This run uses the IHP SG13G2 PDK with a modified .lib file. The gates' delay, capacitance and power values were changed, so the results differ from those of the original IHP SG13G2. The other PDK files (.lef, .gds, wire RC) are unchanged.

==> src/rtl/cpu_pkg.sv <==
// Shared CPU definitions: the instruction word layout, the jump format code and the fetch FSM states.
package cpu_pkg;

    localparam logic [1:0] FMT_JMP = 2'b11;

    localparam int FMT_HI   = 15;
    localparam int FMT_LO   = 14;
    localparam int OP_HI    = 13;
    localparam int OP_LO    = 10;
    localparam int RD_HI    = 9;
    localparam int RD_LO    = 7;
    localparam int R1_HI    = 6;
    localparam int R1_LO    = 4;
    localparam int R2_HI    = 3;
    localparam int R2_LO    = 1;
    localparam int IMMF_BIT = 0;

    typedef enum logic [0:0] {
        FETCH_OP  = 1'b0,
        FETCH_EXT = 1'b1
    } fetch_state_e;

endpackage

==> src/rtl/instr_decode.sv <==
// Combinational field extraction for one 16-bit instruction word.
module instr_decode
    import cpu_pkg::*;
(
    input  logic [15:0] word,
    output logic [1:0]  format,
    output logic [3:0]  opcode,
    output logic [2:0]  regD,
    output logic [2:0]  reg1,
    output logic [2:0]  reg2,
    output logic [2:0]  imm,
    output logic        immFlag
);

    always_comb begin
        format  = word[FMT_HI:FMT_LO];
        opcode  = word[OP_HI:OP_LO];
        regD    = word[RD_HI:RD_LO];
        reg1    = word[R1_HI:R1_LO];
        reg2    = word[R2_HI:R2_LO];
        immFlag = word[IMMF_BIT];
        // The immediate shares the reg2 bits and only means something when flagged.
        imm     = word[IMMF_BIT] ? word[R2_HI:R2_LO] : 3'b000;
    end

endmodule

==> src/rtl/instr_fetch.sv <==
// Instruction fetch: streams words from instruction memory, joins jump words with their
// 16-bit target extension word, and presents decoded instructions one cycle after transfer.
module instr_fetch
    import cpu_pkg::*;
#(
    parameter logic [15:0] RESET_PC = 16'h0000
) (
    input  logic        clk,
    input  logic        rst,
    output logic        imem_req,
    output logic [15:0] imem_addr,
    input  logic [15:0] imem_rdata,
    input  logic        imem_valid,
    input  logic        stall_i,
    input  logic        redirect_i,
    input  logic [15:0] redirect_pc_i,
    output logic        valid_o,
    output logic [15:0] pc_o,
    output logic [1:0]  format_o,
    output logic [3:0]  opcode_o,
    output logic [2:0]  reg1_o,
    output logic [2:0]  reg2_o,
    output logic [2:0]  regD_o,
    output logic [2:0]  imm_o,
    output logic        immFlag_o,
    output logic [15:0] jmpLoc_o
);

    fetch_state_e state_p0;
    logic [15:0]  pc_p0;
    logic         xfer_p0;

    logic [1:0] dec_format;
    logic [3:0] dec_opcode;
    logic [2:0] dec_regD;
    logic [2:0] dec_reg1;
    logic [2:0] dec_reg2;
    logic [2:0] dec_imm;
    logic       dec_immFlag;

    instr_decode u_decode (
        .word    (imem_rdata),
        .format  (dec_format),
        .opcode  (dec_opcode),
        .regD    (dec_regD),
        .reg1    (dec_reg1),
        .reg2    (dec_reg2),
        .imm     (dec_imm),
        .immFlag (dec_immFlag)
    );

    // Stage p0: request/address straight from the pc; no fetch while reset, redirecting or held.
    assign imem_addr = pc_p0;
    assign imem_req  = !rst && !redirect_i && !(valid_o && stall_i);
    assign xfer_p0   = imem_req && imem_valid;

    // Stage p1: registered instruction outputs.
    always_ff @(posedge clk) begin
        if (rst) begin
            state_p0  <= FETCH_OP;
            pc_p0     <= RESET_PC;
            valid_o   <= 1'b0;
            pc_o      <= 16'h0000;
            format_o  <= 2'b00;
            opcode_o  <= 4'h0;
            reg1_o    <= 3'b000;
            reg2_o    <= 3'b000;
            regD_o    <= 3'b000;
            imm_o     <= 3'b000;
            immFlag_o <= 1'b0;
            jmpLoc_o  <= 16'h0000;
        end else if (redirect_i) begin
            pc_p0    <= redirect_pc_i;
            state_p0 <= FETCH_OP;
            valid_o  <= 1'b0;
        end else if (!(valid_o && stall_i)) begin
            if (xfer_p0) begin
                pc_p0 <= pc_p0 + 16'd1;
                unique case (state_p0)
                    FETCH_OP: begin
                        pc_o      <= pc_p0;
                        format_o  <= dec_format;
                        opcode_o  <= dec_opcode;
                        reg1_o    <= dec_reg1;
                        reg2_o    <= dec_reg2;
                        regD_o    <= dec_regD;
                        imm_o     <= dec_imm;
                        immFlag_o <= dec_immFlag;
                        if (dec_format == FMT_JMP) begin
                            // Hold the instruction back until its target word arrives.
                            state_p0 <= FETCH_EXT;
                            valid_o  <= 1'b0;
                        end else begin
                            jmpLoc_o <= 16'h0000;
                            valid_o  <= 1'b1;
                        end
                    end
                    FETCH_EXT: begin
                        jmpLoc_o <= imem_rdata;
                        valid_o  <= 1'b1;
                        state_p0 <= FETCH_OP;
                    end
                    default: state_p0 <= FETCH_OP;
                endcase
            end else begin
                valid_o <= 1'b0;
            end
        end
    end

endmodule

==> config.mk <==
export PLATFORM = ihp-sg13g2
export DESIGN_NAME = instr_fetch
export DESIGN_NICKNAME = d
export VERILOG_FILES = /design/src/rtl/cpu_pkg.sv /design/src/rtl/instr_decode.sv /design/src/rtl/instr_fetch.sv
export SDC_FILE = /design/constraint.sdc
export NUM_CORES = 1
export LEC_CHECK = 0
export ABC_AREA = 1
export BUFFER_PORTS_ARGS = -buffer_cell sg13g2_buf_2
export CAP_MARGIN = 20
export CORE_ASPECT_RATIO = 0.9
export CORE_MARGIN = 25
export CORE_UTILIZATION = 36
export DETAILED_ROUTE_END_ITERATION = 7
export LIB_FILES = /design/modified/sg13g2_stdcell_typ_1p20V_25C.lib
export RECOVER_POWER = 50
export SLEW_MARGIN = 20
export SYNTH_ARGS = -nofsm -noshare
export SYNTH_HDL_FRONTEND = slang
export SYNTH_HIERARCHICAL = 1
export SYNTH_SLANG_ARGS = --single-unit
export TNS_END_PERCENT = 20
==> constraint.sdc <==
create_clock -name clk -period 1.4 [get_ports clk]
set_clock_uncertainty 0.05 [all_clocks]
set_input_delay 0.07 -clock clk [delete_from_list [all_inputs] [get_ports clk]]
set_output_delay 0.07 -clock clk [all_outputs]
set_load 0.01 [all_outputs]
==> ihp-sg13g2_excerpts/config.mk <==
# Excerpt of ihp-sg13g2/config.mk
# A value set with ?= is a default, which the design's own settings replace.
export DONT_USE_CELLS += \
sg13g2_lgcp_1 \
sg13g2_sighold \
sg13g2_slgcp_1 \
sg13g2_dfrbp_2
export MIN_ROUTING_LAYER    ?= Metal2
export MAX_ROUTING_LAYER    ?= Metal5
==> ihp-sg13g2_excerpts/tech.lef <==
# Excerpt of ihp-sg13g2/lef/sg13g2_tech.lef
LAYER Metal2
  TYPE ROUTING ;
  DIRECTION VERTICAL ;
  PITCH 0.48 ;
  WIDTH 0.20 ;
END Metal2
LAYER Metal3
  TYPE ROUTING ;
  DIRECTION HORIZONTAL ;
  PITCH 0.42 ;
  WIDTH 0.20 ;
END Metal3
LAYER Metal4
  TYPE ROUTING ;
  DIRECTION VERTICAL ;
  PITCH 0.48 ;
  WIDTH 0.20 ;
END Metal4
LAYER Metal5
  TYPE ROUTING ;
  DIRECTION HORIZONTAL ;
  PITCH 0.42 ;
  WIDTH 0.20 ;
END Metal5
# Excerpt of ihp-sg13g2/lef/sg13g2_stdcell.lef
SITE CoreSite
  CLASS CORE ;
  SIZE 0.48 BY 3.78 ;
END CoreSite
==> ihp-sg13g2_excerpts/setRC.tcl <==
# Excerpt of ihp-sg13g2/setRC.tcl
# kohm/um and pF/um, for estimates until the routed wires are extracted.
set_layer_rc -layer Metal2 -resistance 2.53519E-03 -capacitance 1.69121E-04
set_layer_rc -layer Metal3 -resistance 1.54329E-03 -capacitance 1.82832E-04
set_layer_rc -layer Metal4 -resistance 6.31424E-04 -capacitance 1.66454E-04
set_layer_rc -layer Metal5 -resistance 6.84051E-04 -capacitance 8.57431E-05
set_wire_rc -signal -resistance 2.07259E-03 -capacitance 1.73072E-04
set_wire_rc -clock -resistance 2.48603E-03 -capacitance 1.44812E-04
==> ihp-sg13g2_excerpts/modified/cells.lib <==
/* Modified .lib (not the original IHP SG13G2 values) */
/* Excerpt of the modified library that the flow read. It holds, for a selection of cell families,
   the type with the most instances after synthesis (run 1). It also covers part of the worst setup
   path after layout (run 1). Some of that path's arcs have their delay table, with only the index
   points near the path's slews and loads. Further tables are examples, with their first few index
   points only. Other cells, attributes and tables are omitted. */
/* /design/modified/sg13g2_stdcell_typ_1p20V_25C.lib (modified) */
library (sg13g2_stdcell_typ_1p20V_25C) {
  delay_model : table_lookup;
  capacitive_load_unit (1,pf);
  leakage_power_unit : "1pW";
  time_unit : "1ns";
  voltage_unit : "1V";
  input_threshold_pct_fall : 50;
  input_threshold_pct_rise : 50;
  nom_voltage : 1.2;
  output_threshold_pct_fall : 50;
  output_threshold_pct_rise : 50;
  slew_lower_threshold_pct_fall : 20;
  slew_lower_threshold_pct_rise : 20;
  slew_upper_threshold_pct_fall : 80;
  slew_upper_threshold_pct_rise : 80;
  power_lut_template (POWER_7x7ds1) {
    variable_1 : input_transition_time;
    variable_2 : total_output_net_capacitance;
  }
  lu_table_template (TIMING_DELAY_7x7ds1) {
    variable_1 : input_net_transition;
    variable_2 : total_output_net_capacitance;
  }
  power_lut_template (passive_POWER_7x1ds1) {
    variable_1 : input_transition_time;
  }
  cell (sg13g2_a21oi_1) {
    area : 9.072;
    cell_leakage_power : 192.321;
    pin (Y) {
      direction : "output";
      function : "!((A1*A2)+B1)";
      internal_power () {
        related_pin : "B1";
        rise_power (POWER_7x7ds1) {
          index_1 ("0.0186, 0.0966, 0.174");
          index_2 ("0.001, 0.0234, 0.039");
          values ( \
            "0.00224888, 0.00269757, 0.00265618", \
            "0.00218927, 0.00244801, 0.00249617", \
            "0.00234369, 0.00237125, 0.00243092" \
          );
        }
      }
    }
    pin (A1) {
      direction : "input";
      capacitance : 0.00346601;
    }
    pin (A2) {
      direction : "input";
      capacitance : 0.00350691;
    }
    pin (B1) {
      direction : "input";
      capacitance : 0.00331003;
    }
  }
  cell (sg13g2_a21oi_2) {
    area : 14.5152;
    pin (Y) {
      direction : "output";
      function : "!((A1*A2)+B1)";
      timing () {
        related_pin : "A1";
        timing_sense : negative_unate;
        timing_type : combinational;
        cell_rise (TIMING_DELAY_7x7ds1) {
          index_1 ("0.0186, 0.0966");
          index_2 ("0.001, 0.0468");
          values ( \
            "0.0286018, 0.119608", \
            "0.0450896, 0.141298" \
          );
        }
      }
    }
    pin (A1) {
      direction : "input";
      capacitance : 0.006685;
    }
    pin (A2) {
      direction : "input";
      capacitance : 0.00699232;
    }
    pin (B1) {
      direction : "input";
      capacitance : 0.00648613;
    }
  }
  cell (sg13g2_buf_1) {
    area : 7.2576;
    cell_leakage_power : 176.507;
    pin (X) {
      direction : "output";
      function : "A";
      timing () {
        related_pin : "A";
        timing_sense : positive_unate;
        timing_type : combinational;
        cell_rise (TIMING_DELAY_7x7ds1) {
          index_1 ("0.0186, 0.0966, 0.174");
          index_2 ("0.001, 0.0234, 0.039");
          values ( \
            "0.0462218, 0.107243, 0.147769", \
            "0.0771661, 0.138782, 0.179374", \
            "0.0965228, 0.158824, 0.199339" \
          );
        }
      }
    }
    pin (A) {
      direction : "input";
      capacitance : 0.00237656;
    }
  }
  cell (sg13g2_dfrbpq_1) {
    area : 48.9888;
    cell_leakage_power : 1036.35;
    pin (Q) {
      direction : "output";
      function : "IQ";
      timing () {
        related_pin : "CLK";
        timing_sense : non_unate;
        timing_type : rising_edge;
        cell_rise (TIMING_DELAY_7x7ds1) {
          index_1 ("0.0186, 0.0966");
          index_2 ("0.001, 0.0234");
          values ( \
            "0.134428, 0.190538", \
            "0.166739, 0.223344" \
          );
        }
      }
    }
    pin (CLK) {
      direction : "input";
      capacitance : 0.00279738;
      internal_power () {
        rise_power (passive_POWER_7x1ds1) {
          index_1 ("0.0186, 0.0966, 0.174");
          values ( \
            "0.00961072, 0.00927463, 0.0092976" \
          );
        }
      }
    }
    pin (D) {
      direction : "input";
      capacitance : 0.00143382;
    }
    pin (RESET_B) {
      direction : "input";
      capacitance : 0.00513753;
    }
    ff (IQ,IQN) {
      clear : "RESET_B'";
      clocked_on : "CLK";
      next_state : "D";
    }
  }
  cell (sg13g2_inv_1) {
    area : 5.4432;
    cell_leakage_power : 108.996;
    pin (Y) {
      direction : "output";
      function : "!(A)";
    }
    pin (A) {
      direction : "input";
      capacitance : 0.00349829;
    }
  }
  cell (sg13g2_inv_2) {
    area : 7.2576;
    pin (Y) {
      direction : "output";
      function : "!(A)";
      timing () {
        related_pin : "A";
        timing_sense : negative_unate;
        timing_type : combinational;
        cell_rise (TIMING_DELAY_7x7ds1) {
          index_1 ("0.0186, 0.0966, 0.174");
          index_2 ("0.001, 0.0468");
          values ( \
            "0.0103714, 0.0488952", \
            "0.0195248, 0.0734953", \
            "0.0239694, 0.0928609" \
          );
        }
      }
    }
    pin (A) {
      direction : "input";
      capacitance : 0.00692335;
    }
  }
  cell (sg13g2_nand2_1) {
    area : 7.2576;
    cell_leakage_power : 113.744;
    pin (Y) {
      direction : "output";
      function : "!(A*B)";
    }
    pin (A) {
      direction : "input";
      capacitance : 0.0031168;
    }
    pin (B) {
      direction : "input";
      capacitance : 0.00321637;
    }
  }
  cell (sg13g2_nand2_2) {
    area : 10.8864;
    pin (Y) {
      direction : "output";
      function : "!(A*B)";
      timing () {
        related_pin : "A";
        timing_sense : negative_unate;
        timing_type : combinational;
        cell_fall (TIMING_DELAY_7x7ds1) {
          index_1 ("0.0186, 0.0966");
          index_2 ("0.001, 0.0468");
          values ( \
            "0.0247055, 0.114353", \
            "0.0433111, 0.151198" \
          );
        }
      }
    }
    pin (A) {
      direction : "input";
      capacitance : 0.00603895;
    }
    pin (B) {
      direction : "input";
      capacitance : 0.00617018;
    }
  }
  cell (sg13g2_nand3_1) {
    area : 9.072;
    pin (Y) {
      direction : "output";
      function : "!(A*B*C)";
      timing () {
        related_pin : "C";
        timing_sense : negative_unate;
        timing_type : combinational;
        cell_fall (TIMING_DELAY_7x7ds1) {
          index_1 ("0.0966, 0.174");
          index_2 ("0.001, 0.0234");
          values ( \
            "0.0737747, 0.199149", \
            "0.0889012, 0.222663" \
          );
        }
      }
    }
    pin (A) {
      direction : "input";
      capacitance : 0.00311015;
    }
    pin (B) {
      direction : "input";
      capacitance : 0.00325025;
    }
    pin (C) {
      direction : "input";
      capacitance : 0.0032175;
    }
  }
  cell (sg13g2_nor2_1) {
    area : 7.2576;
    cell_leakage_power : 158.384;
    pin (Y) {
      direction : "output";
      function : "!(A+B)";
      internal_power () {
        related_pin : "B";
        rise_power (POWER_7x7ds1) {
          index_1 ("0.0186, 0.0966, 0.174");
          index_2 ("0.001, 0.0234, 0.039");
          values ( \
            "0.00150292, 0.00178403, 0.00178571", \
            "0.00144679, 0.0016136, 0.0016375", \
            "0.00155047, 0.00159872, 0.00161153" \
          );
        }
      }
    }
    pin (A) {
      direction : "input";
      capacitance : 0.00261498;
    }
    pin (B) {
      direction : "input";
      capacitance : 0.00251039;
    }
  }
  cell (sg13g2_nor2_2) {
    area : 10.8864;
    pin (Y) {
      direction : "output";
      function : "!(A+B)";
      timing () {
        related_pin : "B";
        timing_sense : negative_unate;
        timing_type : combinational;
        cell_rise (TIMING_DELAY_7x7ds1) {
          index_1 ("0.0186, 0.0966");
          index_2 ("0.001, 0.0234, 0.039");
          values ( \
            "0.0226745, 0.0725016, 0.105832", \
            "0.037657, 0.0972667, 0.131345" \
          );
        }
      }
    }
    pin (A) {
      direction : "input";
      capacitance : 0.00499086;
    }
    pin (B) {
      direction : "input";
      capacitance : 0.00481972;
    }
  }
  cell (sg13g2_nor4_2) {
    area : 21.7728;
    pin (Y) {
      direction : "output";
      function : "!(A+B+C+D)";
      timing () {
        related_pin : "C";
        timing_sense : negative_unate;
        timing_type : combinational;
        cell_rise (TIMING_DELAY_7x7ds1) {
          index_1 ("0.0966, 0.174");
          index_2 ("0.001, 0.0468");
          values ( \
            "0.0840705, 0.286619", \
            "0.0956884, 0.304349" \
          );
        }
      }
    }
    pin (A) {
      direction : "input";
      capacitance : 0.00495264;
    }
    pin (B) {
      direction : "input";
      capacitance : 0.00491676;
    }
    pin (C) {
      direction : "input";
      capacitance : 0.00487797;
    }
    pin (D) {
      direction : "input";
      capacitance : 0.00475921;
    }
  }
  cell (sg13g2_o21ai_1) {
    area : 9.072;
    cell_leakage_power : 297.604;
    pin (Y) {
      direction : "output";
      function : "!((A1+A2)*B1)";
      timing () {
        related_pin : "A1";
        timing_sense : negative_unate;
        timing_type : combinational;
        cell_rise (TIMING_DELAY_7x7ds1) {
          index_1 ("0.0186, 0.0966");
          index_2 ("0.001, 0.0234");
          values ( \
            "0.0648363, 0.216918", \
            "0.0924879, 0.248351" \
          );
        }
      }
    }
    pin (A1) {
      direction : "input";
      capacitance : 0.00404586;
    }
    pin (A2) {
      direction : "input";
      capacitance : 0.00400872;
    }
    pin (B1) {
      direction : "input";
      capacitance : 0.00385156;
    }
  }
  cell (sg13g2_tiehi) {
    area : 7.2576;
    cell_leakage_power : 78.9699;
    pin (L_HI) {
      direction : "output";
      function : "1";
    }
  }
  cell (sg13g2_xnor2_1) {
    area : 14.5152;
    cell_leakage_power : 301.889;
    pin (Y) {
      direction : "output";
      function : "!(A^B)";
      timing () {
        related_pin : "A";
        timing_sense : non_unate;
        timing_type : combinational;
        cell_rise (TIMING_DELAY_7x7ds1) {
          index_1 ("0.0186, 0.0966, 0.174");
          index_2 ("0.001, 0.0234");
          values ( \
            "0.0359014, 0.123034", \
            "0.0540789, 0.144265", \
            "0.0653712, 0.162602" \
          );
        }
      }
    }
    pin (A) {
      direction : "input";
      capacitance : 0.00562179;
    }
    pin (B) {
      direction : "input";
      capacitance : 0.00508831;
    }
  }
}
Results with the modified .lib:
Cells and area after synthesis (run 1), for the excerpt's cell types:

Cells by type
* nor2_1: count 106, total area 769.3 um2
* dfrbpq_1: count 69, total area 3380.2 um2
* buf_1: count 34, total area 246.8 um2
* a21oi_1: count 31, total area 281.2 um2
* inv_1: count 23, total area 125.2 um2
* nor2_2: count 6, total area 65.3 um2
* xnor2_1: count 5, total area 72.6 um2
* o21ai_1: count 5, total area 45.4 um2
* nand2_1: count 5, total area 36.3 um2
* nand2_2: count 4, total area 43.5 um2
* nor4_2: count 3, total area 65.3 um2
* inv_2: count 3, total area 21.8 um2
* nand3_1: count 2, total area 18.1 um2
* a21oi_2: count 1, total area 14.5 um2
* tiehi: count 1, total area 7.3 um2
* types not in the excerpt (11): count 79, total area 792.5 um2
* all cells: count 377, total area 5985.3 um2

Cell delays on the worst setup path of the routed design (run 1):

Loads are pin plus wire capacitance. Wire resistance can move a delay away from a plain table lookup.

* kind: reg-to-reg
* launch clock arrival: 0.3068 ns

Arc by arc
* dfrbpq_1: pins CLK->Q, transitions rise->rise, wire delay to the input 0.0000 ns, slew at the input 0.0315 ns, fanout 4, load capacitance 0.0183 pF, arc delay 0.1830 ns
* nand2_2: pins A->Y, transitions rise->fall, wire delay to the input 0.0002 ns, slew at the input 0.0704 ns, fanout 4, load capacitance 0.0222 pF, arc delay 0.0839 ns
* nor4_2: pins D->Y, transitions fall->rise, wire delay to the input 0.0006 ns, slew at the input 0.0734 ns, fanout 2, load capacitance 0.0127 pF, arc delay 0.1097 ns
* nand3_1: pins C->Y, transitions rise->fall, wire delay to the input 0.0002 ns, slew at the input 0.1203 ns, fanout 2, load capacitance 0.0097 pF, arc delay 0.1281 ns
* nor4_2: pins C->Y, transitions fall->rise, wire delay to the input 0.0001 ns, slew at the input 0.0984 ns, fanout 4, load capacitance 0.0147 pF, arc delay 0.1450 ns
* nand3_1: pins C->Y, transitions rise->fall, wire delay to the input 0.0001 ns, slew at the input 0.1324 ns, fanout 2, load capacitance 0.0135 pF, arc delay 0.1531 ns
* inv_2: pins A->Y, transitions fall->rise, wire delay to the input 0.0002 ns, slew at the input 0.1212 ns, fanout 4, load capacitance 0.0208 pF, arc delay 0.0462 ns
* nand2_2: pins A->Y, transitions rise->fall, wire delay to the input 0.0002 ns, slew at the input 0.0382 ns, fanout 2, load capacitance 0.0113 pF, arc delay 0.0506 ns
* nor2_2: pins B->Y, transitions fall->rise, wire delay to the input 0.0000 ns, slew at the input 0.0486 ns, fanout 1, load capacitance 0.0029 pF, arc delay 0.0330 ns
* nor2_1: pins B->Y, transitions rise->fall, wire delay to the input 0.0000 ns, slew at the input 0.0260 ns, fanout 1, load capacitance 0.0052 pF, arc delay 0.0248 ns
* nor2_2: pins B->Y, transitions fall->rise, wire delay to the input 0.0000 ns, slew at the input 0.0306 ns, fanout 1, load capacitance 0.0067 pF, arc delay 0.0380 ns
* nand2_2: pins A->Y, transitions rise->fall, wire delay to the input 0.0000 ns, slew at the input 0.0336 ns, fanout 1, load capacitance 0.0078 pF, arc delay 0.0421 ns
* a21oi_2: pins A1->Y, transitions fall->rise, wire delay to the input 0.0001 ns, slew at the input 0.0483 ns, fanout 1, load capacitance 0.0019 pF, arc delay 0.0366 ns

* arrival time: 1.3826 ns
* data required time: 1.5570 ns
* setup slack: 0.1744 ns

Results with the modified .lib:
==> Flow_metrics.wiki, run 1 <==
{| class="wikitable"
! Metric !! Value
|-
| Worst IR drop on VDD || 0.00869 V
|-
| Count of vias placed by the detailed router || 3147
|-
| Vert. Die Dim || 172 µm
|-
| Nets@finish || 642
|-
| Final Routed Wirelength || 15100 µm
|-
| Minimum clock period after layout || 1.23 ns
|-
| Max-slew headroom at the worst pin || 92.1%
|-
| Top-level port count || 106
|-
| Fraction of layout cells with a size suffix above 1 || 13.5%
|-
| Type of element launching the critical path || flip-flop
|-
| Detail Route Antenna Nets || 0
|-
| Number of global-route vias before repair || 3363
|-
| Worst reg2reg startpoint || imem_addr[1]$_SDFFE_PP0P_
|-
| Effective utilization at floorplan || 37.7%
|-
| Total Routing Usage GR || 6.46%
|-
| Hold Fails Final Rpt || 0
|-
| Routed Metal4 length || 469 µm
|-
| First-pass DRT Iterations || 4
|-
| Instance count of the mapped netlist || 377
|-
| Deepest clock path buffer count || 2
|-
| Area of the core region || 0.0159 mm²
|-
| Clock edge transition at the registers on the reported setup and hold paths || 0.03 ns
|-
| Number of diodes || 0
|-
| Unrepaired setup endpoints after global routing || false
|-
| Well Taps || 0
|-
| Overall overflow remaining after global route || 0
|-
| Post-detailed-route DRC marker count || 0
|-
| Number of input and output port buffers inserted || 105
|-
| DRT iter0 DRCs || 123
|-
| Slew of the pin with the lowest slew margin || 0.199 ns
|-
| Cell variety after synth || 26
|-
| Violated checks || max-fanout violations
|-
| Post-Synthesis Cell Area || 0.00599 mm²
|-
| Clock sink count || 69
|-
| Detailed placement HPWL || 12000 µm
|-
| Floorplan die width || 186 µm
|-
| Part of the Yosys area used for sequential elements || 56.5%
|-
| Final-report setup violation count || 0
|-
| Max-cap violations || 0
|-
| Pins over their fanout limit || 1
|-
| Worst endpoint required time || 1.56 ns
|-
| Via-to-Cell Ratio || 5.13
|-
| Antenna violations before repair || 0
|-
| Cts bufs inserted || 17
|-
| Detailed-routing wirelength on Metal2 || 8410 µm
|-
| Power Dens Cells || 540 mW/mm²
|-
| Latest clock arrival within the worst-skew pair || 0.31 ns
|-
| CTS tree || done
|-
| Type of the tightest min-delay check || flip-flop to flip-flop
|-
| Die ar. || 0.0320 mm²
|-
| Layout fillers || 978
|-
| Yosys warnings || 4
|-
| Layout area overhead || 39.8%
|-
| Mean area per synthesized cell || 15.9 µm²
|-
| Metal3 Routed Length || 6180 µm
|-
| WL/cell || 24.5 µm
|-
| Number of H-tree levels || 4
|-
| Critical path launch point || imem_addr[1]$_SDFFE_PP0P_
|-
| Synthesized flop and latch total || 69
|-
| First-pass GRT wire length || 22800 µm
|-
| Cell at the root of the clock tree || buf_4
|-
| Result of the run || finished with violations
|-
| Path type of the worst setup path || flip-flop to flip-flop
|-
| Highest clock rate || 816 MHz
|-
| RD Place Congestion || 0.509
|-
| Final count of pins violating max slew || 0
|-
| Total Negative Setup Slacks || 0 ns
|-
| Startpoint of the lowest-slack hold path || pc_o[6]$_SDFFE_PP0P_
|-
| Share of the cycle needed by the critical path after routing || 87.5%
|-
| Number of core rows || 31
|-
| Final Core Density || 52.8%
|-
| Leak pwr || 0.723 µW
|-
| CP max FO || 4
|-
| Data arrival time of the worst path || 1.38 ns
|-
| Largest net degree at the start of global routing || 17
|-
| Sort of element at the end of the critical path || flip-flop
|}
## synth_stat cells (all sizes together)
master | count | area [µm²]
o21ai | 5 | 45.4
a22oi | 10 | 108
inv | 26 | 147
tiehi | 1 | 7.26
nand2 | 9 | 79.8
nand2b | 1 | 9.07
xnor2 | 5 | 72.6
buf | 37 | 288
nor3 | 54 | 490
nor4 | 4 | 76.2
nor2b | 2 | 21.8
dfrbpq | 69 | 3380
a21oi | 32 | 296
a221oi | 5 | 72.6
nand3 | 2 | 18.1
a21o | 1 | 12.7
nand3b | 2 | 25.4
nor2 | 112 | 835
## worst paths after layout
| path | end | slack [ns] | cells past startpoint |
|---|---|---|---|
| worst max register to register | imem_addr[14]$_SDFFE_PP0P_ | 0.17 | 12 |
| worst min-delay path | pc_o[6]$_SDFFE_PP0P_ | 0.19 | 2 |
| worst min register to register | pc_o[6]$_SDFFE_PP0P_ | 0.19 | 2 |
| worst max-delay path | imem_addr[14]$_SDFFE_PP0P_ | 0.17 | 12 |
## kinds of logic (layout without fill, tap and decap cells)
kind of cell / after synthesis / after routing / share of synthesized area, %
buf+inv: 63 / 232 / 7.28
simple gates: 186 / 186 / 26.0
compound gates: 53 / 53 / 8.94
other cells: 1 / 69 / 0.121
xor+xnor: 5 / 5 / 1.21
flops: 69 / 69 / 56.5
## through the flow
stage                     instance area [µm²]  setup WS, ns  power (µW)  instances  hold slack [ns]
after detailed placement                 7380         0.157        2840        546            0.175
final                                    8370         0.174        4520        614            0.193
after floorplan                          6480         0.174        2660        445            0.104
after CTS                                8460         0.151        4590        610            0.195
after global placement                   7380         0.230        2830        546            0.175
after global routing                     8370        0.0196        4710        614            0.188
## critical path, stage by stage, from the launching register on
cell	delay (ns)
dfrbpq_1	0.18
nand2_2	0.08
nor4_2	0.11
nand3_1	0.13
nor4_2	0.14
nand3_1	0.15
inv_2	0.05
nand2_2	0.05
nor2_2	0.03
nor2_1	0.02
nor2_2	0.04
nand2_2	0.04
a21oi_2	0.04
## layout by cell type, fill, tap and decap left out, types with 4 or more instances in the layout
cell type	netlist	final
buf_8	1	16
o21ai_1	5	5
dfrbpq_1	69	68
inv_1	23	23
buf_1	34	106
nand2_2	4	4
nor2_1	106	106
dlygate4sd3_1	0	36
buf_2	2	47
xnor2_1	5	5
tiehi	1	69
nor3_1	54	54
a221oi_1	5	5
nand2_1	5	5
nor2_2	6	6
a21oi_1	31	31
a22oi_1	10	10
## layer usage
metal | vias up | global-route usage, % | share of wire [%]
Metal2 | 1404 | 17.1 | 56
Metal1 | 1680 | - | -
Metal3 | 63 | 9.53 | 41
Metal5 | - | 0 | 0
Metal4 | 0 | 0.0998 | 3.1
## report_power, final
part	internal (µW)	switching [µW]
registers	2420	44.3
clock network	1080	586
logic	173	214
## flip-flops by register name, summed over array words and instances, names as in the netlist
register	count
format_o	2
imem_addr	16
immFlag_o	1
imm_o	3
jmpLoc_o	16
opcode_o	4
pc_o	16
reg1_o	3
reg2_o	3
regD_o	3
state_p0	1
valid_o	1
## repair_timing
action                                  CTS  global route
hold buffers                             36             0
hold endpoints to repair                 55             0
setup buffers                             0             4
resized for setup                         0             1
endpoints found under the setup margin    0             3
## area by class of cell
type	instances	area, µm²	area share [%]
flip-flops and latches	69	3380	40.4
multi-input cells	244	2160	25.8
repair buffers	178	1680	20.1
tie cells	69	501	5.98
clock buffers	28	492	5.88
inverters	26	147	1.76
Note: power is estimated with default switching activity, not from simulation.
==> inputs of run 2 (changes only) <==
- clock period: 1.4 -> 1.5 ns (I/O delays scaled with it)
Results with the modified .lib:
==> Flow_metrics.wiki, run 2 (synthesized netlist as in run 1, its figures left out) <==
{| class="wikitable"
! Metric !! Value
|-
| Result of the run || finished with violations (unchanged)
|-
| Violated checks || max-fanout violations (unchanged)
|-
| Final Instance Area || 0.00839 mm² (was 0.00837 mm²)
|-
| WL/cell || 24.6 µm (was 24.5 µm)
|-
| Overall overflow remaining after global route || 0 (unchanged)
|-
| DRT iter0 DRCs || 161 (was 123)
|-
| Nets@finish || 642 (unchanged)
|-
| Area post-placement || 0.00738 mm² (unchanged)
|-
| Area of the core region || 0.0159 mm² (unchanged)
|-
| Die ar. || 0.0320 mm² (unchanged)
|-
| Total Negative Setup Slacks || 0 ns (unchanged)
|-
| Minimum clock period after layout || 1.43 ns
|-
| Post-route non-filler standard cell count || 614 (unchanged)
|-
| Cell internal pwr || 3440 µW (was 3680 µW)
|-
| Hold Fails Final Rpt || 0 (unchanged)
|-
| Post-detailed-route DRC marker count || 0 (unchanged)
|-
| Final-report setup violation count || 0 (unchanged)
|-
| Number of global-route vias before repair || 3333 (was 3363)
|-
| Fraction of power spent switching nets || 18.8% (was 18.7%)
|-
| Critical path's slowest cell || dlygate4sd3_1 (was dfrbpq_1)
|-
| Final count of pins violating max slew || 0 (unchanged)
|-
| Power Dens Cells || 504 mW/mm² (was 540 mW/mm²)
|-
| Slowest cell delay on critical path || 0.35 ns (was 0.18 ns)
|-
| CTS tree || done (unchanged)
|-
| Latest clock arrival within the worst-skew pair || 0.31 ns (about the same)
|-
| Count of vias placed by the detailed router || 3178 (was 3147)
|-
| Pins over their fanout limit || 1 (unchanged)
|-
| Worst endpoint required time || 1.66 ns (was 1.56 ns)
|-
| Critical-path cell list || dlygate4sd3_1 > buf_2 > nor2_1 > nand2_1 > inv_1 > nand2_1 > inv_1 > nand2_2 > buf_2 > buf_2 > a21oi_1 > nor3_1 > dlygate4sd3_1 (was nand2_2 > nor4_2 > nand3_1 > nor4_2 > nand3_1 > inv_2 > nand2_2 > nor2_2 > nor2_1 > nor2_2 > nand2_2 > a21oi_2)
|-
| Power after layout || 4230 µW (was 4520 µW)
|-
| First-pass DRT Iterations || 4 (unchanged)
|-
| Path type of the worst setup path || primary input to flip-flop (was flip-flop to flip-flop)
|-
| Well Taps || 0 (unchanged)
|-
| Unrepaired setup endpoints after global routing || false (unchanged)
|-
| Clock group share of total power || 36.9% (was 36.8%)
|-
| Seq pwr share || 54.4% (was 54.6%)
|-
| Number of H-tree levels || 4 (unchanged)
|-
| Cell occurring most often along the worst timing path || buf_2 (was nand2_2)
|-
| Leading cell types in the layout, fill and taps excluded || 106 x nor2_1, 101 x buf_1, 69 x dfrbpq_1, 69 x tiehi, 54 x nor3_1 (was 106 x nor2_1, 106 x buf_1, 69 x tiehi)
|-
| Fraction of layout cells with a size suffix above 1 || 13.8% (was 13.5%)
|-
| Data arrival time of the worst path || 1.59 ns (was 1.38 ns)
|-
| Slew of the pin with the lowest slew margin || 0.212 ns (was 0.199 ns)
|-
| Number of core rows || 31 (unchanged)
|-
| Highest clock rate || 699 MHz
|-
| Clock edge transition at the registers on the reported setup and hold paths || 0.03 ns (about the same)
|-
| Floorplan die width || 186 µm (unchanged)
|-
| Leading cell type in the layout, fill and taps excluded || nor2_1
|-
| Worst IR drop on VDD || 0.00398 V (was 0.00869 V)
|-
| Type of element launching the critical path || primary input (was flip-flop)
|-
| First-pass GRT wire length || 22600 µm (was 22800 µm)
|-
| Layout area overhead || 40.2% (was 39.8%)
|-
| Number of input and output port buffers inserted || 105 (unchanged)
|-
| Largest net degree at the start of global routing || 17 (unchanged)
|-
| Total Routing Usage GR || 6.47% (was 6.46%)
|-
| Cts bufs inserted || 17 (unchanged)
|-
| Vert. Die Dim || 172 µm (unchanged)
|-
| Antenna violations before repair || 0 (unchanged)
|-
| RD Place Congestion || 0.510 (was 0.509)
|-
| Clock sink count || 69 (unchanged)
|-
| Effective utilization at floorplan || 37.7% (unchanged)
|-
| Deepest clock path buffer count || 2 (unchanged)
|-
| Detailed placement HPWL || 11800 µm (was 12000 µm)
|-
| Sort of element at the end of the critical path || flip-flop (unchanged)
|-
| Via-to-Cell Ratio || 5.18 (was 5.13)
|-
| Final Routed Wirelength || 15100 µm (about the same)
|-
| Number of diodes || 0 (unchanged)
|-
| Top-level port count || 106 (unchanged)
|-
| Detail Route Antenna Nets || 0 (unchanged)
|-
| Type of the tightest min-delay check || flip-flop to flip-flop (unchanged)
|-
| Max-slew headroom at the worst pin || 91.5% (was 92.1%)
|-
| Max-cap violations || 0 (unchanged)
|-
| Leak pwr || 0.731 µW (was 0.723 µW)
|-
| CP max FO || 7 (was 4)
|-
| Comb power frac || 8.7% (was 8.6%)
|-
| Number of instances in the placed design || 546 (unchanged)
|-
| Power spent charging and discharging nets || 795 µW (was 845 µW)
|-
| Share of the cycle needed by the critical path after routing || 95.4%
|-
| Cell at the root of the clock tree || buf_4 (unchanged)
|-
| Worst hold-check slack || 0.194 ns (was 0.193 ns)
|}
[run 2: cell types whose count changed in the layout (fill, tap and decap cells not counted)]
| cell | previous run | this run |
|---|---|---|
| buf_2 | 47 | 50 |
| buf_1 | 106 | 101 |
| dfrbpq_2 | 1 | 0 |
| dfrbpq_1 | 68 | 69 |
| dlygate4sd3_1 | 36 | 38 |
[run 2: power groups by stage]
| stage | Sequential [µW] | Clock [µW] | Combinational, µW |
|---|---|---|---|
| CTS | 2300 | 1590 | 388 |
| floorplan | 2330 | 0 | 147 |
| global route | 2310 | 1680 | 414 |
| detailed placement | 2320 | 0 | 322 |
| global placement | 2320 | 0 | 320 |
| finish | 2300 | 1560 | 367 |
[run 2: worst paths after layout]
check	slack [ns]	to	depth (start not counted)	from
setup reg to reg	0.14	imem_addr[14]$_SDFFE_PP0P_	12	imem_addr[0]$_SDFFE_PP0P_
setup / recovery	0.07	jmpLoc_o[0]$_SDFFE_PP0P_	13	rst
hold / removal	0.19	pc_o[6]$_SDFFE_PP0P_	2	pc_o[6]$_SDFFE_PP0P_
hold reg to reg	0.19	pc_o[6]$_SDFFE_PP0P_	2	pc_o[6]$_SDFFE_PP0P_
[run 2: worst max-delay path, delay by kind of cell]
kind / cells / cell delay (ns)
AOI/OAI and AO/OA: 1 / 0.05
buffers and inverters: 7 / 1.14
and+or+nand+nor: 5 / 0.34
[run 2: final cells by class]
| class | count | area [µm²] |
|---|---|---|
| tie | 69 | 501 |
| fill | 955 | 7470 |
| clock buffer | 28 | 492 |
| timing repair buffer | 178 | 1710 |
| sequential | 69 | 3380 |
| inverter | 26 | 147 |
| multi-input combinational | 244 | 2160 |
[run 2: what timing repair did]
action                                 CTS  global route
setup endpoints to repair                0             4
endpoints found under the hold margin   55             0
hold buffers                            38             0
gates resized for setup                  0             2
setup buffers                            0             2
[run 2: metal layers]
metal   vias to the layer above  GRT usage [%]  wire [µm]
Metal1                     1678              -          -
Metal2                     1437           17.1       8390
Metal3                       63           9.64       6310
Metal4                        0              0        388
Metal5                        -              0          0
[run 2: per-stage QoR]
stage | setup WS (ns) | util, %
finish | 0.0687 | 52.9
floorplan | 0.274 | -
detailed placement | 0.123 | 46.5
global route | 0.00557 | 52.9
CTS | 0.0211 | 53.6
global placement | 0.175 | 46.5
==> inputs of run 3 (changes only) <==
- ABC_AREA: 1 -> unset
Results with the modified .lib:
==> Flow_metrics.wiki, run 3 <==
{| class="wikitable"
! Metric !! Value
|-
| Metal3 Routed Length || 6770 µm (was 6310 µm)
|-
| Die ar. || 0.0327 mm² (was 0.0320 mm²)
|-
| Nets@finish || 632 (was 642)
|-
| Detailed-routing wirelength on Metal2 || 8060 µm (was 8390 µm)
|-
| Number of diodes || 0 (unchanged)
|-
| Post-detailed-route DRC marker count || 0 (unchanged)
|-
| Leading cell type in the layout, fill and taps excluded || buf_1 (was nor2_1)
|-
| Leak pwr || 0.785 µW (was 0.731 µW)
|-
| Cell variety after synth || 27 (was 26)
|-
| Cell at the root of the clock tree || buf_4 (unchanged)
|-
| Type of element launching the critical path || primary input (unchanged)
|-
| CP max FO || 8 (was 7)
|-
| Top-level port count || 106 (unchanged)
|-
| Final Routed Wirelength || 15200 µm (was 15100 µm)
|-
| Number of input and output port buffers inserted || 105 (unchanged)
|-
| First-pass DRT Iterations || 4 (unchanged)
|-
| Post-route non-filler standard cell count || 604 (was 614)
|-
| First-pass GRT wire length || 23400 µm (was 22600 µm)
|-
| Post-Synthesis Cell Area || 0.00616 mm² (was 0.00599 mm²)
|-
| Worst endpoint required time || 1.65 ns (was 1.66 ns)
|-
| Vert. Die Dim || 174 µm (was 172 µm)
|-
| Type of the tightest min-delay check || primary input to flip-flop (was flip-flop to flip-flop)
|-
| WL/cell || 25.1 µm (was 24.6 µm)
|-
| Data arrival time of the worst path || 1.36 ns (was 1.59 ns)
|-
| Top layer used by detailed routing || Metal4 (unchanged)
|-
| Worst IR drop on VDD || 0.0104 V (was 0.00398 V)
|-
| Detailed placement HPWL || 12100 µm (was 11800 µm)
|-
| PostCTS Resize Cnt || 0 (unchanged)
|-
| Detail Route Antenna Nets || 0 (unchanged)
|-
| Final count of pins violating max slew || 0 (unchanged)
|-
| Number of instances in the placed design || 540 (was 546)
|-
| Clock edge transition at the registers on the reported setup and hold paths || 0.03 ns (about the same)
|-
| Max-cap violations || 0 (unchanged)
|-
| Layout fillers || 1027 (was 955)
|-
| RD Place Congestion || 0.521 (was 0.510)
|-
| Fraction of layout cells with a size suffix above 1 || 11.8% (was 13.8%)
|-
| Synth area leaders || dfrbpq_1 55%, nand2_1 9.0%, a21oi_1 7.7% (was dfrbpq_1 56%, nor2_1 13%, nor3_1 8.2%)
|-
| Dominant register cell in the synthesized netlist || dfrbpq_1 (unchanged)
|-
| Sort of element at the end of the critical path || flip-flop (unchanged)
|-
| Instance count of the mapped netlist || 376 (was 377)
|-
| Mean area per synthesized cell || 16.4 µm² (was 15.9 µm²)
|-
| Total Routing Usage GR || 6.27% (was 6.47%)
|-
| Effective utilization at floorplan || 37.1% (was 37.7%)
|-
| Largest net degree at the start of global routing || 17 (unchanged)
|-
| Post-cts hold buffer count || 36 (was 38)
|-
| Yosys warnings || 4 (unchanged)
|-
| Share of the cycle needed by the critical path after routing || 80.6% (was 95.4%)
|-
| Well Taps || 0 (unchanged)
|-
| Part of the Yosys area used for sequential elements || 54.9% (was 56.5%)
|-
| Minimum clock period after layout || 1.21 ns (was 1.43 ns)
|-
| Synthesized flop and latch total || 69 (unchanged)
|-
| Layout area overhead || 36.0% (was 40.2%)
|-
| Leading cell types in the layout, fill and taps excluded || 96 x buf_1, 76 x nand2_1, 69 x dfrbpq_1, 69 x tiehi (was 106 x nor2_1, 101 x buf_1, 69 x dfrbpq_1, 69 x tiehi, 54 x nor3_1)
|-
| Post-synth top cells || 76 x nand2_1, 69 x dfrbpq_1, 52 x a21oi_1 (was 106 x nor2_1, 69 x dfrbpq_1, 54 x nor3_1)
|-
| Path type of the worst setup path || primary input to flip-flop (unchanged)
|-
| Max-slew headroom at the worst pin || 84.6% (was 91.5%)
|-
| Post-CTS repair timing setup buffer count || 0 (unchanged)
|-
| DRT iter0 DRCs || 109 (was 161)
|-
| Hold Fails Final Rpt || 0 (unchanged)
|-
| Post-synth top area cell || dfrbpq_1 (unchanged)
|-
| Most frequently used cell type in the post-synthesis netlist || nand2_1 (was nor2_1)
|-
| Highest clock rate || 827 MHz (was 699 MHz)
|-
| Slew of the pin with the lowest slew margin || 0.385 ns (was 0.212 ns)
|-
| Floorplan die width || 188 µm (was 186 µm)
|-
| Total Negative Setup Slacks || 0 ns (unchanged)
|-
| R2R setup slack || 0.32 ns (was 0.14 ns)
|-
| Violated checks || max-fanout violations (unchanged)
|-
| Number of core rows || 32 (was 31)
|-
| CTS tree || done (unchanged)
|-
| Number of H-tree levels || 4 (unchanged)
|-
| Antenna violations before repair || 0 (unchanged)
|-
| Overall overflow remaining after global route || 0 (unchanged)
|-
| Count of vias placed by the detailed router || 3219 (was 3178)
|-
| Cts bufs inserted || 17 (unchanged)
|-
| Worst slack, placed || 0.309 ns (was 0.123 ns)
|-
| Via-to-Cell Ratio || 5.33 (was 5.18)
|-
| Number of global-route vias before repair || 3344 (was 3333)
|-
| Pins over their fanout limit || 1 (unchanged)
|-
| Latest clock arrival within the worst-skew pair || 0.31 ns (about the same)
|-
| Clock sink count || 69 (unchanged)
|-
| Unrepaired setup endpoints after global routing || false (unchanged)
|-
| Result of the run || finished with violations (unchanged)
|-
| Deepest clock path buffer count || 2 (unchanged)
|-
| Area of the core region || 0.0166 mm² (was 0.0159 mm²)
|-
| Final-report setup violation count || 0 (unchanged)
|-
| Least setup slack across all paths after layout || 0.291 ns (was 0.0687 ns)
|-
| Routed Metal4 length || 347 µm (was 388 µm)
|-
| Share of Yosys cell area claimed by the top area cell type || 54.9% (was 56.5%)
|-
| Power Dens Cells || 492 mW/mm² (was 504 mW/mm²)
|}
run 3: cell type report:
class / count / area, µm² / area share (%)
Tie cell: 69 / 501 / 5.98
Inverter: 12 / 65.3 / 0.780
Sequential cell: 69 / 3380 / 40.4
Clock buffer: 28 / 492 / 5.87
Timing Repair Buffer: 174 / 1680 / 20.1
Multi-Input combinational cell: 252 / 2260 / 27.0
run 3: final timing paths:
| kind | to | cells after the start | start |
|---|---|---|---|
| worst max-delay path | pc_o[9]$_SDFFE_PP0P_ | 8 | rst |
| worst min-delay path | imem_addr[1]$_SDFFE_PP0P_ | 5 | stall_i |
| worst max register to register | pc_o[9]$_SDFFE_PP0P_ | 6 | valid_o$_SDFFE_PP0N_ |
| worst min register to register | jmpLoc_o[7]$_SDFFE_PP0P_ | 2 | jmpLoc_o[7]$_SDFFE_PP0P_ |
run 3: critical path, stage by stage:
cell,delay (ns)
dlygate4sd3_1,0.35
buf_2,0.11
or2_1,0.10
nor4_1,0.31
buf_2,0.18
buf_2,0.12
nand2_1,0.07
a21oi_1,0.06
run 3: report_power, final:
group          total (µW)  switching (µW)  internal (µW)
clock network        1540             537           1010
registers            2260            39.9           2220
logic                 310             165            145
run 3: cell families (layout without fill, tap and decap cells):
logic type | Yosys count | after routing | share of synthesized area, %
buffers and inverters | 54 | 214 | 8.31
XOR/XNOR | 5 | 5 | 1.18
AO/OA/AOI/OAI | 86 | 86 | 13.6
AND/OR/NAND/NOR | 161 | 161 | 21.9
flip-flops | 69 | 69 | 54.9
other | 1 | 69 | 0.118
run 3: metrics by stage:
step / power (µW) / util [%] / hold WS [ns] / cell area [µm²]
global placement: 2540 / 44.7 / 0.170 / 7420
floorplan: 2430 / - / 0.104 / 6650
finish: 4120 / 50.4 / 0.0691 / 8380
CTS: 4170 / 51.2 / 0.0595 / 8500
detailed placement: 2540 / 44.7 / 0.168 / 7420
global route: 4280 / 50.4 / 0.0693 / 8380
run 3: per-layer routing:
| layer | vias up | GRT usage (%) |
|---|---|---|
| Metal5 | - | 0 |
| Metal4 | 0 | 0 |
| Metal3 | 64 | 10.2 |
| Metal2 | 1447 | 15.5 |
| Metal1 | 1708 | - |
